==> src/rtl/gfx_pkg.sv <==
// Shared framebuffer definitions: geometry, merged-word layout, flush FSM states.
package gfx_pkg;

    localparam int unsigned FB_WIDTH  = 640;
    localparam int unsigned FB_HEIGHT = 480;
    localparam int unsigned ADDR_W    = 17;
    localparam int unsigned LIN_W     = 19;

    // One SRAM word: four 4-bit lanes plus a per-lane write enable.
    typedef struct packed {
        logic [ADDR_W-1:0] addr;
        logic [15:0]       data;
        logic [3:0]        mask;
    } fb_word_t;

    typedef enum logic [1:0] {
        StRun,
        StFlushPush,
        StFlushDrain
    } flush_st_e;

endpackage

==> src/rtl/fb_wr_fifo.sv <==
// Synchronous FIFO of merged framebuffer words; a push into a full FIFO is
// accepted when the head is popped on the same edge.
module fb_wr_fifo
    import gfx_pkg::*;
#(
    parameter int unsigned DEPTH = 8
) (
    input  logic     clk,
    input  logic     reset,
    input  logic     push,
    input  fb_word_t din,
    input  logic     pop,
    output fb_word_t dout,
    output logic     full,
    output logic     empty
);

    localparam int unsigned PTR_W = $clog2(DEPTH);

    fb_word_t         mem [DEPTH];
    logic [PTR_W-1:0] wr_ptr;
    logic [PTR_W-1:0] rd_ptr;
    logic [PTR_W:0]   count;
    logic             do_push;
    logic             do_pop;

    // Status flags and qualified push/pop.
    always_comb begin
        full    = (count == (PTR_W+1)'(DEPTH));
        empty   = (count == '0);
        do_pop  = pop && !empty;
        do_push = push && (!full || do_pop);
        dout    = mem[rd_ptr];
    end

    // Storage array, no reset needed.
    always_ff @(posedge clk) begin
        if (do_push) begin
            mem[wr_ptr] <= din;
        end
    end

    // Pointers and occupancy; pointers wrap naturally since DEPTH is a power of 2.
    always_ff @(posedge clk) begin
        if (reset) begin
            wr_ptr <= '0;
            rd_ptr <= '0;
            count  <= '0;
        end else begin
            if (do_push) begin
                wr_ptr <= wr_ptr + 1'b1;
            end
            if (do_pop) begin
                rd_ptr <= rd_ptr + 1'b1;
            end
            if (do_push && !do_pop) begin
                count <= count + 1'b1;
            end else if (do_pop && !do_push) begin
                count <= count - 1'b1;
            end
        end
    end

endmodule

==> src/rtl/fb_write_combiner.sv <==
// Merges 4-bit pixel writes into masked 16-bit SRAM word writes, buffers them in
// a FIFO and drains them under valid/ready; flush pushes the open word and waits
// for the memory side to go idle.
module fb_write_combiner #(
    parameter int unsigned FB_WIDTH   = 640,
    parameter int unsigned FB_HEIGHT  = 480,
    parameter int unsigned FIFO_DEPTH = 8,
    parameter int unsigned ADDR_W     = 17
) (
    input  logic              clk,
    input  logic              reset,
    input  logic              pix_valid,
    input  logic [9:0]        pix_x,
    input  logic [9:0]        pix_y,
    input  logic [3:0]        pix_data,
    output logic              pix_ready,
    input  logic              flush,
    output logic              flush_done,
    output logic              mem_we,
    output logic [ADDR_W-1:0] mem_addr,
    output logic [15:0]       mem_wdata,
    output logic [3:0]        mem_mask,
    input  logic              mem_ready,
    output logic              overflow,
    output logic [15:0]       oob_count
);

    import gfx_pkg::*;

    logic [LIN_W-1:0]  lin;
    logic [ADDR_W-1:0] word_addr;
    logic [1:0]        lane;
    logic              oob;
    logic              accept;
    logic              accept_in;
    logic              new_word;
    logic              alive;
    logic              open_v;
    fb_word_t          open_word;
    fb_word_t          merged;
    fb_word_t          fifo_head;
    flush_st_e         state;
    logic              fifo_push;
    logic              fifo_pop;
    logic              fifo_full;
    logic              fifo_empty;

    // Address decode, merge of the incoming pixel, handshakes and output decode.
    always_comb begin
        lin       = LIN_W'(pix_y) * LIN_W'(FB_WIDTH) + LIN_W'(pix_x);
        word_addr = ADDR_W'(lin[LIN_W-1:2]);
        lane      = pix_x[1:0];
        oob       = (32'(pix_x) >= FB_WIDTH) || (32'(pix_y) >= FB_HEIGHT);

        // alive holds ready low for the first cycle out of reset
        pix_ready = alive && (state == StRun) && !fifo_full;
        accept    = pix_valid && pix_ready;
        accept_in = accept && !oob;
        new_word  = !open_v || (open_word.addr != word_addr);

        merged = open_word;
        if (new_word) begin
            merged.addr = word_addr;
            merged.data = '0;
            merged.mask = '0;
        end
        merged.data[{lane, 2'b00} +: 4] = pix_data;
        merged.mask[lane]               = 1'b1;

        mem_we    = !fifo_empty;
        mem_addr  = mem_we ? ADDR_W'(fifo_head.addr) : '0;
        mem_wdata = mem_we ? fifo_head.data : '0;
        mem_mask  = mem_we ? fifo_head.mask : '0;
        fifo_pop  = mem_we && mem_ready;

        // Evict on a word change, or flush out the open word once there is room.
        fifo_push = (accept_in && open_v && (open_word.addr != word_addr))
                  || ((state == StFlushPush) && open_v && (!fifo_full || fifo_pop));

        flush_done = (state == StFlushDrain) && fifo_empty;
    end

    // Open-word register, flush FSM, sticky overflow and out-of-range counter.
    always_ff @(posedge clk) begin
        if (reset) begin
            alive     <= 1'b0;
            open_v    <= 1'b0;
            open_word <= '0;
            state     <= StRun;
            overflow  <= 1'b0;
            oob_count <= '0;
        end else begin
            alive <= 1'b1;
            if (pix_valid && !pix_ready) begin
                overflow <= 1'b1;
            end
            if (accept && oob && (oob_count != 16'hFFFF)) begin
                oob_count <= oob_count + 16'd1;
            end
            if (accept_in) begin
                open_v    <= 1'b1;
                open_word <= merged;
            end
            unique case (state)
                StRun: begin
                    if (flush) begin
                        state <= StFlushPush;
                    end
                end
                StFlushPush: begin
                    if (!open_v) begin
                        state <= StFlushDrain;
                    end else if (fifo_push) begin
                        open_v <= 1'b0;
                        state  <= StFlushDrain;
                    end
                end
                StFlushDrain: begin
                    if (fifo_empty) begin
                        state <= StRun;
                    end
                end
                default: state <= StRun;
            endcase
        end
    end

    fb_wr_fifo #(
        .DEPTH (FIFO_DEPTH)
    ) u_fifo (
        .clk   (clk),
        .reset (reset),
        .push  (fifo_push),
        .din   (open_word),
        .pop   (fifo_pop),
        .dout  (fifo_head),
        .full  (fifo_full),
        .empty (fifo_empty)
    );

endmodule

==> config.mk <==
export PLATFORM = ihp-sg13g2
export DESIGN_NAME = fb_write_combiner
export DESIGN_NICKNAME = d
export VERILOG_FILES = /design/src/rtl/gfx_pkg.sv /design/src/rtl/fb_wr_fifo.sv /design/src/rtl/fb_write_combiner.sv
export SDC_FILE = /design/constraint.sdc
export NUM_CORES = 1
export LEC_CHECK = 0
export BUFFER_PORTS_ARGS = -buffer_cell sg13g2_buf_2
export CORE_UTILIZATION = 66
export DETAILED_ROUTE_END_ITERATION = 10
export PLACE_DENSITY = 0.85
export SLEW_MARGIN = 10
export SYNTH_ARGS = -nofsm -noshare
export SYNTH_HDL_FRONTEND = slang
export SYNTH_SLANG_ARGS = --single-unit
export TNS_END_PERCENT = 5
==> constraint.sdc <==
create_clock -name clk -period 6.5 [get_ports clk]
set_input_delay 0 -clock clk [delete_from_list [all_inputs] [get_ports clk]]
set_output_delay 0 -clock clk [all_outputs]
set_load 0.005 [all_outputs]
* Word-level counts from Yosys, hierarchy flattened
Memory sizes are Yosys's and may differ from the RTL's. A register that Yosys moved wholly into a read port is not among the register bits.
Index checks and enable logic that the tools add are counted.
W data, S select, Z words.
** Cells by class
- Shifts and indexed selects :: 2
- Reduce and logical (&&, ||, !) cells :: 35
- Bitwise gates (word level) :: 1
- $add $sub $neg :: 7
- Order comparisons :: 4
- Eq/ne operators :: 8
- Multiply operators :: 1
- Divide/modulo/power cells :: 0
- Muxes and demuxes :: 23
** Operators by type and width (number)
- $mux W20 :: 1
- $add A19 B10 Y19 :: 1
- $logic_and A1 B1 Y1 :: 18
- $mux W17 :: 1
- $ne A17 B17 Y1 :: 1
- $add A16 B1 Y16 const B :: 1
- $bwmux W16 :: 1
- $mux W16 :: 1
- $ne A16 B16 Y1 const B :: 1
- $shift A4 B6 Y16 const A :: 1
- $shiftx A4 B6 Y16 :: 1
- $mul A10 B3 Y12 const B :: 1
- $mux W4 :: 3
- $ge A10 B10 Y1 const B :: 1
- $ge A10 B9 Y1 const B :: 1
- $mux W1 :: 8
- $mux W2 :: 4
- $logic_not A1 Y1 :: 7
- $add A3 B1 Y3 const B :: 2
- $mux W3 :: 2
- $neg A4 Y6 :: 1
- $pmux W2 S3 :: 1
- $logic_or A1 B1 Y1 :: 5
- $add A4 B1 Y4 const B :: 1
- 15 further kinds :: 16
** Storage, ports and cells
- Word-level logic and storage cells :: 93
- Memories :: 1
- RAM bits :: 296
- Memory bits (read-only) :: 0
- Flip-flop bits (word level) :: 68
- Output and inout bits :: 57
- Input port bits :: 29
- Latch bits :: 0
** Memories
- u_fifo.mem :: words 8, width 37, read ports 1, clocked after memory_dff 1, wr ports 1, RTL line fb_wr_fifo.sv:20 : fb_word_t mem [DEPTH];

* Depth between registers and ports, before layout
Gate-level depths: netlist of the first run.
- Depth in word-level cells :: 13
- Mapped depth :: 20
- Mapped depth without buffers :: 12

* Cells and area by module
From an unflattened synthesis of the first run, not the netlist that was laid out.
** Second synthesis, totals
- Cell total of the unflattened synthesis :: 1477
- Area total of the unflattened synthesis :: 34491.4 um^2
** Modules (own cells, without submodules)
- fb_wr_fifo :: instances 1, cells an instance 887, area each 26305.2 um^2, seq. area each 15137.5 um^2
- fb_write_combiner :: instances 1, cells an instance 590, area each 8186.3 um^2, seq. area each 2841.4 um^2

* Least setup slack after synthesis of the first run
Ideal clock, no wire load.
- Path type :: input -> register
- Start point :: in pix_y[1]
- End point :: mem u_fifo.mem[0][10] in the netlist's numbering
- Path slack :: 4.339 ns
- Cell stages on the path :: 18
- Required time :: 6.377 ns
- Buffers on the path :: 6
- Data arrival time :: 2.038 ns
- Setup time :: 0.123 ns
- Path through :: buf_16 > buf_16 > and2_2 > a21oi_2 > a221oi_1 > buf_4 > or4_1 > a221oi_1 > xnor2_1 > nand3_1 > xnor2_1 > nor4_2 > nor2_2 > buf_8 > nand3_1 > buf_8 > buf_16 > mux2_2
** Between the ends
- Longest elaborated chain between the ends :: 10
- Elaborated cells between the ends (all ways) :: 13
- Classes of those cells :: 1 x add/sub; 1 x mul; 1 x order compare; 1 x eq/ne; 2 x mux; 7 x reduce/logical
** RTL lines
- start: declaration :: RTL line fb_write_combiner.sv:14 : input logic [9:0] pix_y,
- branches (longest 5 deep; another with $add A19 B10 Y19)
- $logic_and A1 B1 Y1 (*) :: RTL line fb_write_combiner.sv:77 : fifo_push = (accept_in && open_v && (open_word.addr != word_addr))
- $logic_or A1 B1 Y1 (*) :: RTL line fb_write_combiner.sv:78 : || ((state == StFlushPush) && open_v && (!fifo_full || fifo_pop));
- $logic_and A1 B1 Y1 (*) :: RTL line fb_wr_fifo.sv:32 : do_push = push && (!full || do_pop);
- $mux W1 (*) :: RTL line fb_wr_fifo.sv:38 : if (do_push) begin
- $mux W1 (implied by the code) (*) :: RTL line fb_wr_fifo.sv:39 : mem[wr_ptr] <= din;
- end: declaration :: RTL line fb_wr_fifo.sv:20
Mark *: on every way between the ends.

* Worst setup path in the final report of the first run
- Start point :: in pix_y[1]
- End point :: mem u_fifo.mem[1][12] in the netlist's numbering
The elaborated chain is that of the path after synthesis.

==> flow_summary.toml, run 1 <==
[clock_network]
cts_max_level = 3
cts.repair.resized = 0
clk_path_buf_depth = 3
clkSinkCount = 367
numCtsBuffers = 55
holdBufCountCts = 14
postCtsSetupBuffers = 0
clk_pin_slew_ps = 30
clk-insertion-delay-late_ps = 320
root_buffer = "buf_8"
tritoncts = "done"

[power]
power_mw = 5.32
p_int_mw = 4.44
pwr-share-seq = 0.585
power_switching_mw = 0.877
power_frac_comb = 0.077
ir_drop_mv = 1.17
power.leakage_nw = 1010
sw_frac_of_total = 0.165
power.density_nw_per_um2 = 138
clkPwrFrac = 0.338

[logic_synthesis]
synthDominantCellAreaShare = 0.533
seq_area_frac_synth = 0.533
synth_cells = 1429
syn_area_um2 = 33700
yosysWarnings = 1
yosys-top-cells-area = "dfrbpq_1 53%, mux2_1 16%, mux4_1 8.4%"
synth_area_per_cell_um2 = 23.6
yosysUniqueCellTypes = 42
ys_ff_latch = 367
yosys.area.top_type = "dfrbpq_1"

[drt]
drtIter0Drc = 567
ant_nets = 0
vias_per_cell = 5.99
route.detailed.drc = 0
drt_wl_total_mm = 56.1
drtPass1Iterations = 5
vias = 11610
wl_per_cell_um = 28.9

[die]
chipWidth_um = 261
dieArea_um2 = 68100
rows = 59
die_h_um = 261
initial_core_util = 0.670
nWellTaps = 0
core_um2 = 50300
ios = 86

[timing]
setup_viol = 0
fin_worst_skew_ps = 6.44
finalSetupTns_ps = 0
final_max_slew_viol_count = 0
period_needed_ps = 3300
worst_pin_slew_ps = 504
timing.final.crit_share = 0.507
slew_headroom = 0.799
drv_fanout = 0
max_freq_ghz = 0.303
hold_violations = 0
whs_ps = 34.6
rsz0062_at_grt = "false"

[layout]
areaGrowthSynthToFinish_pct = 14.2
fill_cells = 1840
antenna_cells = 0
drive_gt1_frac = 0.0908
finalNetCount = 1967

[worst_setup_path]
crit_required_ps = 6700
critPathLaunchType = "primary input"
end_kind = "register"
crit_arrival_ps = 3490
crit_path_max_fanout = 8
crit_type = "in2reg"

[global_routing]
grt_first_pass_wirelength_mm = 88.9
grt_max_degree = 9
grt_pass1_vias = 12746
overflow = 0
grt_antenna_before_repair = 0
grt_usage = 0.108

[job]
drv_cap = 0

[run_status]
run_status = "complete, no violations"

[place]
gp_congestion = 0.533
place_hpwl_mm = 41.6
port_buffers = 85

[worst_hold_path]
hp-class = "in2reg"
[synth_stat cells, drive strengths merged]
library cell	number
nor2b	19
nand3b	3
mux2	312
a221oi	8
and2	28
and3	5
dfrbpq	367
o21ai	23
nor4	8
inv	19
or2	8
a22oi	1
nor3	14
xnor2	35
a21o	5
a21oi	74
tiehi	1
buf	159
or3	2
xor2	27
or4	1
nand2b	45
and4	2
nor2	64
mux4	74
nand3	32
nand4	9
nand2	84
[power by group through the flow]
stage               Sequential, mW  Clock (mW)  Combinational, mW
floorplan                     3.12           0              0.317
global placement              3.13           0              0.394
detailed placement            3.13           0              0.400
CTS                           3.11        1.80              0.407
global route                  3.11        1.88              0.446
finish                        3.11        1.80              0.410
[cell type report]
class | count | area [µm²] | share of cell area
multi-input combinational | 883 | 13300 | 0.345
clock inverter | 1 | 5.44 | 0.000141
timing repair buffer | 245 | 2060 | 0.0535
sequential | 367 | 18000 | 0.467
tie | 367 | 2660 | 0.0692
clock buffer | 57 | 2390 | 0.0620
inverter | 19 | 109 | 0.00283
[per-layer routing]
layer	routed length [µm]	track usage	up-vias
Metal3	23400	0.163	210
Metal1	-	-	6026
Metal5	0	0	-
Metal2	31400	0.281	5374
Metal4	1260	0.00158	0
[path summary, 6_finish.rpt]
| kind | from | endpoint | slack [ps] | cells past startpoint |
|---|---|---|---|---|
| setup / recovery | pix_y[1] | u_fifo.mem[1][12]$_DFFE_PP_ | 3200 | 19 |
| hold / removal | pix_y[0] | open_word[25]$_SDFFE_PP0P_ | 30 | 4 |
| setup reg to reg | u_fifo.count[1]$_SDFFE_PP0P_ | u_fifo.mem[1][12]$_DFFE_PP_ | 3460 | 13 |
| hold reg to reg | overflow$_SDFFE_PP0P_ | overflow$_SDFFE_PP0P_ | 290 | 2 |
[critical path: stages]
cell and delay [ps]:
buf_2 60, buf_1 130, buf_1 150, or2_2 170, a21oi_2 80, a221oi_1 140, or4_1 240, a221oi_1 160
xnor2_1 210, xor2_1 130, a221oi_1 230, nor4_2 120, nor3_2 150, and2_1 270, buf_1 280, buf_1 280
buf_1 260, buf_1 220, mux2_1 200
[logic make-up after synthesis]
kind of cell | count (synthesis) | share of synthesized area
compound gates | 111 | 0.0319
xor+xnor | 62 | 0.0267
buf+inv | 178 | 0.0722
flops | 367 | 0.533
mux | 386 | 0.252
other cells | 1 | 0.000215
simple gates | 324 | 0.0835
[registers in the layout, summed over array words and instances (netlist names), named ones only]
name	flops
open_word	37
u_fifo.mem	296
oob_count	16
alive	1
state	2
u_fifo.rd_ptr	3
open_v	1
u_fifo.count	4
overflow	1
u_fifo.wr_ptr	3
[cell usage in the layout, fill, tap and decap left out, types with 8 or more instances in the layout]
cell type,n
nor2b_1,18
nor3_1,11
inv_1,17
nand2b_1,45
xor2_1,27
nand3_1,32
nor2_1,62
o21ai_1,23
nand2_1,84
nand4_1,9
a221oi_1,8
dlygate4sd3_1,14
tiehi,367
and2_1,27
a21oi_1,73
buf_1,146
xnor2_1,35
mux2_1,294
buf_2,85
dfrbpq_1,367
buf_8,9
mux2_2,18
mux4_1,74
buf_16,48
[stage by stage]
stage                     cells  setup slack (ps)  utilization  cell area [µm²]
after CTS                  1939              3270        0.765            38500
final                      1939              3200        0.765            38500
after floorplan            1795              4340            -            36400
after global routing       1939              3010        0.765            38500
after detailed placement   1867              2950        0.713            35900
after global placement     1867              3080        0.713            35900
Power figures use the tool's default switching activity.
==> run 2, diff against run 1 <==
--- a/config.mk
+++ b/config.mk
@@ -6,9 +6,9 @@
 export NUM_CORES = 1
 export LEC_CHECK = 0
 export BUFFER_PORTS_ARGS = -buffer_cell sg13g2_buf_2
-export CORE_UTILIZATION = 66
+export CORE_UTILIZATION = 61
 export DETAILED_ROUTE_END_ITERATION = 10
-export PLACE_DENSITY = 0.85
+export PLACE_DENSITY = 0.79
 export SLEW_MARGIN = 10
 export SYNTH_ARGS = -nofsm -noshare
 export SYNTH_HDL_FRONTEND = slang
==> constraint.sdc (replaced) <==
create_clock -name clk -period 3.3 [get_ports clk]
set_input_delay 0 -clock clk [delete_from_list [all_inputs] [get_ports clk]]
set_output_delay 0 -clock clk [all_outputs]
set_load 0.005 [all_outputs]
==> run 2 against run 1 <==
Net effect:
- final area is 0.56% higher
- clock skew is 2.9 ps higher
- register-to-register slack worse by 2700 ps
- critical path depth is 3 lower
- sequential cell count stayed put
- final cell count is 0.88% higher
- critical path type unchanged
==> flow_summary.toml, run 2 (synthesized netlist as in run 1, its figures left out) <==
[worst_hold_path]
min_from = "pix_x[7]"
hp-class = "in2reg"

[die]
nWellTaps = 0
chipWidth_um = 270
dieArea_um2 = 73000
core_um2 = 54100
die_h_um = 270
rows = 61
ios = 86
initial_core_util = 0.623

[clock_network]
postCtsSetupBuffers = 0
clkSinkCount = 367
clk_path_buf_depth = 3
clk_pin_slew_ps = 30
root_buffer = "buf_8"
cts_max_level = 3
clk-insertion-delay-late_ps = 330
numCtsBuffers = 55
tritoncts = "done"

[layout]
largest_reg_flops = 296
design_area_um2 = 38700
areaGrowthSynthToFinish_pct = 14.8
top_register = "u_fifo.mem"
mostFrequentLayoutCells = "367 x dfrbpq_1, 367 x tiehi, 294 x mux2_1"
top_regs = "u_fifo.mem x296, open_word x37, oob_count x16"
drive_gt1_frac = 0.0956
antenna_cells = 0
finalNetCount = 1984
finish.utilization = 0.716

[global_routing]
grt_usage = 0.0974
grt_antenna_before_repair = 0
grt_first_pass_wirelength_mm = 85.6
grt_pass1_vias = 12336
overflow = 0
grt_max_degree = 9

[drt]
wl_metal4_um = 972
drtIter0Drc = 479
ant_nets = 0
vias = 11394
drtPass1Iterations = 4
vias_per_cell = 5.83
wl_per_cell_um = 27.8
route.detailed.drc = 0
metal2_length_mm = 30.0
wl_metal3_mm = 23.4
drt_wl_total_mm = 54.3

[place]
place_hpwl_mm = 40.8
gp_congestion = 0.520
port_buffers = 85
placed_area_um2 = 36000

[timing]
timing.final.crit_share = 0.799
hold_violations = 0
fin_worst_skew_ps = 9.38
finalSetupTns_ps = 0
final_max_slew_viol_count = 0
max_freq_ghz = 0.379
drv_fanout = 0
slew_headroom = 0.809
setup_viol = 0
period_needed_ps = 2640
worst_pin_slew_ps = 478
rsz0062_at_grt = "false"

[job]
drv_cap = 0

[power]
power_mw = 10.5
power.leakage_nw = 1220
ir_drop_mv = 4.81
power.density_nw_per_um2 = 271

[worst_setup_path]
rr_startpoint = "open_word[21]$_SDFFE_PP0P_"
crit_required_ps = 3500
startpoint = "pix_y[3]"
crit_arrival_ps = 2840
critPathLaunchType = "primary input"
end_kind = "register"
crit_path_max_fanout = 6
reg2reg_slack_ps = 810
crit_type = "in2reg"

[run_status]
run_status = "complete, no violations"
## run 2: worst max-delay path: stages
cell	delay (ps)
buf_2	90
buf_1	140
nor2b_1	150
nand2_1	70
a221oi_1	290
nor4_1	120
o21ai_1	220
xnor2_1	180
nor2b_1	70
a221oi_1	230
nor4_2	130
nor2_2	120
nand4_1	440
buf_2	240
buf_1	170
mux2_1	160
## run 2: layout make-up
cell class / count / area (µm²)
sequential: 367 / 18000
tie: 367 / 2660
clock inverter: 1 / 5.44
fill: 2234 / 15400
clock buffer: 57 / 2390
inverter: 19 / 109
multi-input combinational: 883 / 13300
timing repair buffer: 262 / 2270
## run 2: metal layers
metal,GRT usage,vias to the layer above,part of all wire
Metal5,0,-,0.000018
Metal4,0.00200,2,0.018
Metal3,0.152,148,0.43
Metal2,0.244,5192,0.55
Metal1,-,6052,-
## run 2: report_power, final
group / switching (mW) / internal (mW)
Sequential: 0.0335 / 6.09
Clock: 1.25 / 2.30
Combinational: 0.456 / 0.355
Total: 1.74 / 8.75
## run 2: what timing repair did
item / in CTS / in global routing
hold endpoints to repair: 32 / 0
gates resized for setup: 0 / 0
hold buffers: 20 / 0
## run 2: worst paths after layout
kind	end	cells past startpoint
setup / recovery	u_fifo.mem[2][29]$_DFFE_PP_	16
setup reg to reg	u_fifo.mem[0][8]$_DFFE_PP_	12
hold / removal	open_word[25]$_SDFFE_PP0P_	4
hold reg to reg	open_word[10]$_SDFFE_PP0P_	2
## run 2: through the flow
stage	std cells	hold WS, ps	setup WS (ps)
floorplan	1795	106	1140
global placement	1878	172	481
detailed placement	1878	181	372
CTS	1956	6.67	706
global route	1956	11.0	401
finish	1956	41.9	663
==> run 3, diff against run 2 <==
--- a/config.mk
+++ b/config.mk
@@ -5,10 +5,11 @@
 export SDC_FILE = /design/constraint.sdc
 export NUM_CORES = 1
 export LEC_CHECK = 0
+export ABC_AREA = 1
 export BUFFER_PORTS_ARGS = -buffer_cell sg13g2_buf_2
-export CORE_UTILIZATION = 61
+export CORE_UTILIZATION = 55
 export DETAILED_ROUTE_END_ITERATION = 10
-export PLACE_DENSITY = 0.79
+export PLACE_DENSITY = 0.75
 export SLEW_MARGIN = 10
 export SYNTH_ARGS = -nofsm -noshare
 export SYNTH_HDL_FRONTEND = slang
==> constraint.sdc (replaced) <==
create_clock -name clk -period 2.1 [get_ports clk]
set_input_delay 0 -clock clk [delete_from_list [all_inputs] [get_ports clk]]
set_output_delay 0 -clock clk [all_outputs]
set_load 0.005 [all_outputs]
==> run 3 against run 2 <==
Net effect:
- the flow now finishes with violations (setup timing)
- setup slack worse by 890 ps
- non-clock buffer count is 167 higher
- worst hold slack worse by 13 ps
- final area is 9.1% higher
- via count is 36% higher
- final cell count is 41% higher
- combinational power is 140% higher
- count of clock-buffer cells in the layout stayed put
- area after synthesis is 2.0% lower
- first-iteration DRC count is 84% higher
- critical path depth is 8 higher
==> flow_summary.toml, run 3 <==
[layout]
design_area_um2 = 42300
top_register = "u_fifo.mem"
top_regs = "u_fifo.mem x296, open_word x37, oob_count x16"
finish.utilization = 0.714
mostFrequentLayoutCells = "441 x o21ai_1, 367 x tiehi, 363 x dfrbpq_1"
final_common_cell = "o21ai_1"
finalNetCount = 2781
instances_no_fill = 2753
largest_reg_flops = 296
areaGrowthSynthToFinish_pct = 27.8
fill_cells = 2598
drive_gt1_frac = 0.176
antenna_cells = 0

[clock_network]
cts_max_level = 3
clk-insertion-delay-late_ps = 330
tritoncts = "done"
clkSinkCount = 367
root_buffer = "buf_8"
numCtsBuffers = 55
clk_pin_slew_ps = 30
clk_path_buf_depth = 3

[logic_synthesis]
syn_area_um2 = 33100
ys.flop_type = "dfrbpq_1"
synth_cells = 2056
ys_ff_latch = 367
seq_area_frac_synth = 0.544
yosys-top-cells-area = "dfrbpq_1 54%, o21ai_1 12%, nand2_1 7.3%"
synth_comb_area_leader = "compound AO/OA/AOI/OAI gates"
synth_simple_gate_area_frac = 0.146
yosysWarnings = 1
synth_compound_area_frac = 0.190
synth_area_per_cell_um2 = 16.1
synth_xor_area_frac = 0.0193
synthMuxAreaShare = 0.0203
yosys.area.top_type = "dfrbpq_1"
yosysUniqueCellTypes = 32
synth.most_common_cell = "o21ai_1"
yosys-top-cells-count = "441 x o21ai_1, 367 x dfrbpq_1, 331 x nand2_1"
synthDominantCellAreaShare = 0.544

[worst_setup_path]
crit_type = "reg2reg"
crit_arrival_ps = 2520
critPathLaunchType = "register"
crit_path_max_fanout = 6
end_kind = "register"
r2r_cells = 24
reg2reg_slack_ps = -230
r2r-end = "u_fifo.mem[3][20]$_DFFE_PP_"
crit_required_ps = 2300
rr_startpoint = "open_word[22]$_SDFFE_PP0P_"

[timing]
final_max_slew_viol_count = 0
period_needed_ps = 2330
worst_pin_slew_ps = 315
setup_viol = 336
slew_headroom = 0.874
max_freq_ghz = 0.430
hold_violations = 0
fin_worst_skew_ps = 11.9
rsz0062_at_grt = "true"
drv_fanout = 0
setup_slack_ps = -226
timing.final.crit_share = 1.11

[global_routing]
grt_antenna_before_repair = 0
grt_usage = 0.103
grt_first_pass_wirelength_mm = 98.8
overflow = 0
grt_max_degree = 9
grt_pass1_vias = 15537

[die]
chipWidth_um = 280
ios = 86
initial_core_util = 0.558
die_h_um = 280
core_um2 = 59200
rows = 64
nWellTaps = 0
dieArea_um2 = 78500

[worst_hold_path]
min_from = "pix_x[7]"
min_to = "open_word[25]$_SDFFE_PP0P_"
worstHoldPathCells = 4
hp-class = "in2reg"

[place]
gp_congestion = 0.507
placed_cells = 2658
post-place-ws_ps = -387
placed_area_um2 = 37900
place_hpwl_mm = 46.6
port_buffers = 85

[power]
ir_drop_mv = 9.52
power.leakage_nw = 1360
power_mw = 17.3
power.density_nw_per_um2 = 409

[drt]
route.detailed.drc = 0
drtPass1Iterations = 5
drtIter0Drc = 882
vias_per_cell = 5.65
wl_per_cell_um = 23.2
vias = 15549
ant_nets = 0
drt_wl_total_mm = 63.8

[run_status]
run_status = "finished, violations left"
violations = "setup timing"

[job]
drv_cap = 0
==> run 3: cells by family after synthesis <==
group	count (synthesis)
other	1
AOI/OAI and AO/OA	681
and+or+nand+nor	615
buffers and inverters	311
muxes	37
xor gates and xnor gates	44
DFF	367
==> run 3: metrics by stage <==
step,setup TNS (ps),hold WS [ps]
2_1_floorplan,-1330,114
3_3_place_gp,-36240,175
3_5_place_dp,-60470,187
4_1_cts,-47280,8.50
5_1_grt,-122050,38.8
6_report,-46560,28.5
==> run 3: routing by layer <==
metal   vias to the layer above  routed length, µm  track usage
Metal1                     8124                  -            -
Metal2                     7037              33600        0.252
Metal3                      385              28000        0.168
Metal4                        3               2100      0.00110
Metal5                        -                 11            0
==> run 3: what timing repair did <==
item                                   in CTS  in global routing
pin swaps                                   6                  5
setup buffers                               8                 13
setup endpoints to repair                 340                358
gates resized for setup                   155                123
endpoints found under the hold margin      30                  0
hold buffers                               16                  0
==> run 3: where the power goes <==
| group | switching, mW | total (mW) | internal, mW |
|---|---|---|---|
| sequential | 0.0597 | 9.71 | 9.65 |
| clock | 2.00 | 5.62 | 3.62 |
| combinational | 1.31 | 1.95 | 0.640 |
==> run 3: how the worst max path moves through the flow <==
| stage | cells past startpoint | start | endpoint |
|---|---|---|---|
| detailed placement | 25 | pix_y[0] | u_fifo.mem[1][36]$_DFFE_PP_ |
| floorplan | 30 | pix_y[0] | u_fifo.mem[5][28]$_DFFE_PP_ |
| global placement | 27 | pix_y[3] | u_fifo.mem[4][32]$_DFFE_PP_ |
| finish | 24 | open_word[22]$_SDFFE_PP0P_ | u_fifo.mem[3][20]$_DFFE_PP_ |
| global route | 23 | open_word[22]$_SDFFE_PP0P_ | u_fifo.mem[3][13]$_DFFE_PP_ |
| CTS | 22 | open_word[24]$_SDFFE_PP0P_ | u_fifo.mem[6][6]$_DFFE_PP_ |
==> run 3: critical path: stages, from the launching register on <==
cell and delay [ps]:
dfrbpq_2 180, xor2_1 100, nor3_2 100, nand4_1 120, nor2_1 110, nand3_1 100
a21oi_1 80, nand2_1 80, nor2_2 70, nand2_2 50, nor2_2 50, nand3_1 80
a21oi_1 90, nor2b_2 140, nand2_2 60, nand2_2 40, nand2_2 120, nand2_2 90
nor2_2 60, nand2_2 110, buf_8 120, buf_1 80, buf_2 80, nand2_2 40
o21ai_1 30
==> run 3: final cells by class <==
| cell class | instances | area, µm² | share of cell area |
|---|---|---|---|
| flip-flops and latches | 367 | 18000 | 0.426 |
| multi-input cells | 1377 | 12900 | 0.306 |
| repair buffers | 429 | 5440 | 0.129 |
| tie cells | 367 | 2660 | 0.0630 |
| clock buffers | 57 | 2390 | 0.0565 |
| inverters | 155 | 865 | 0.0205 |
| clock inverters | 1 | 5.44 | 0.000129 |
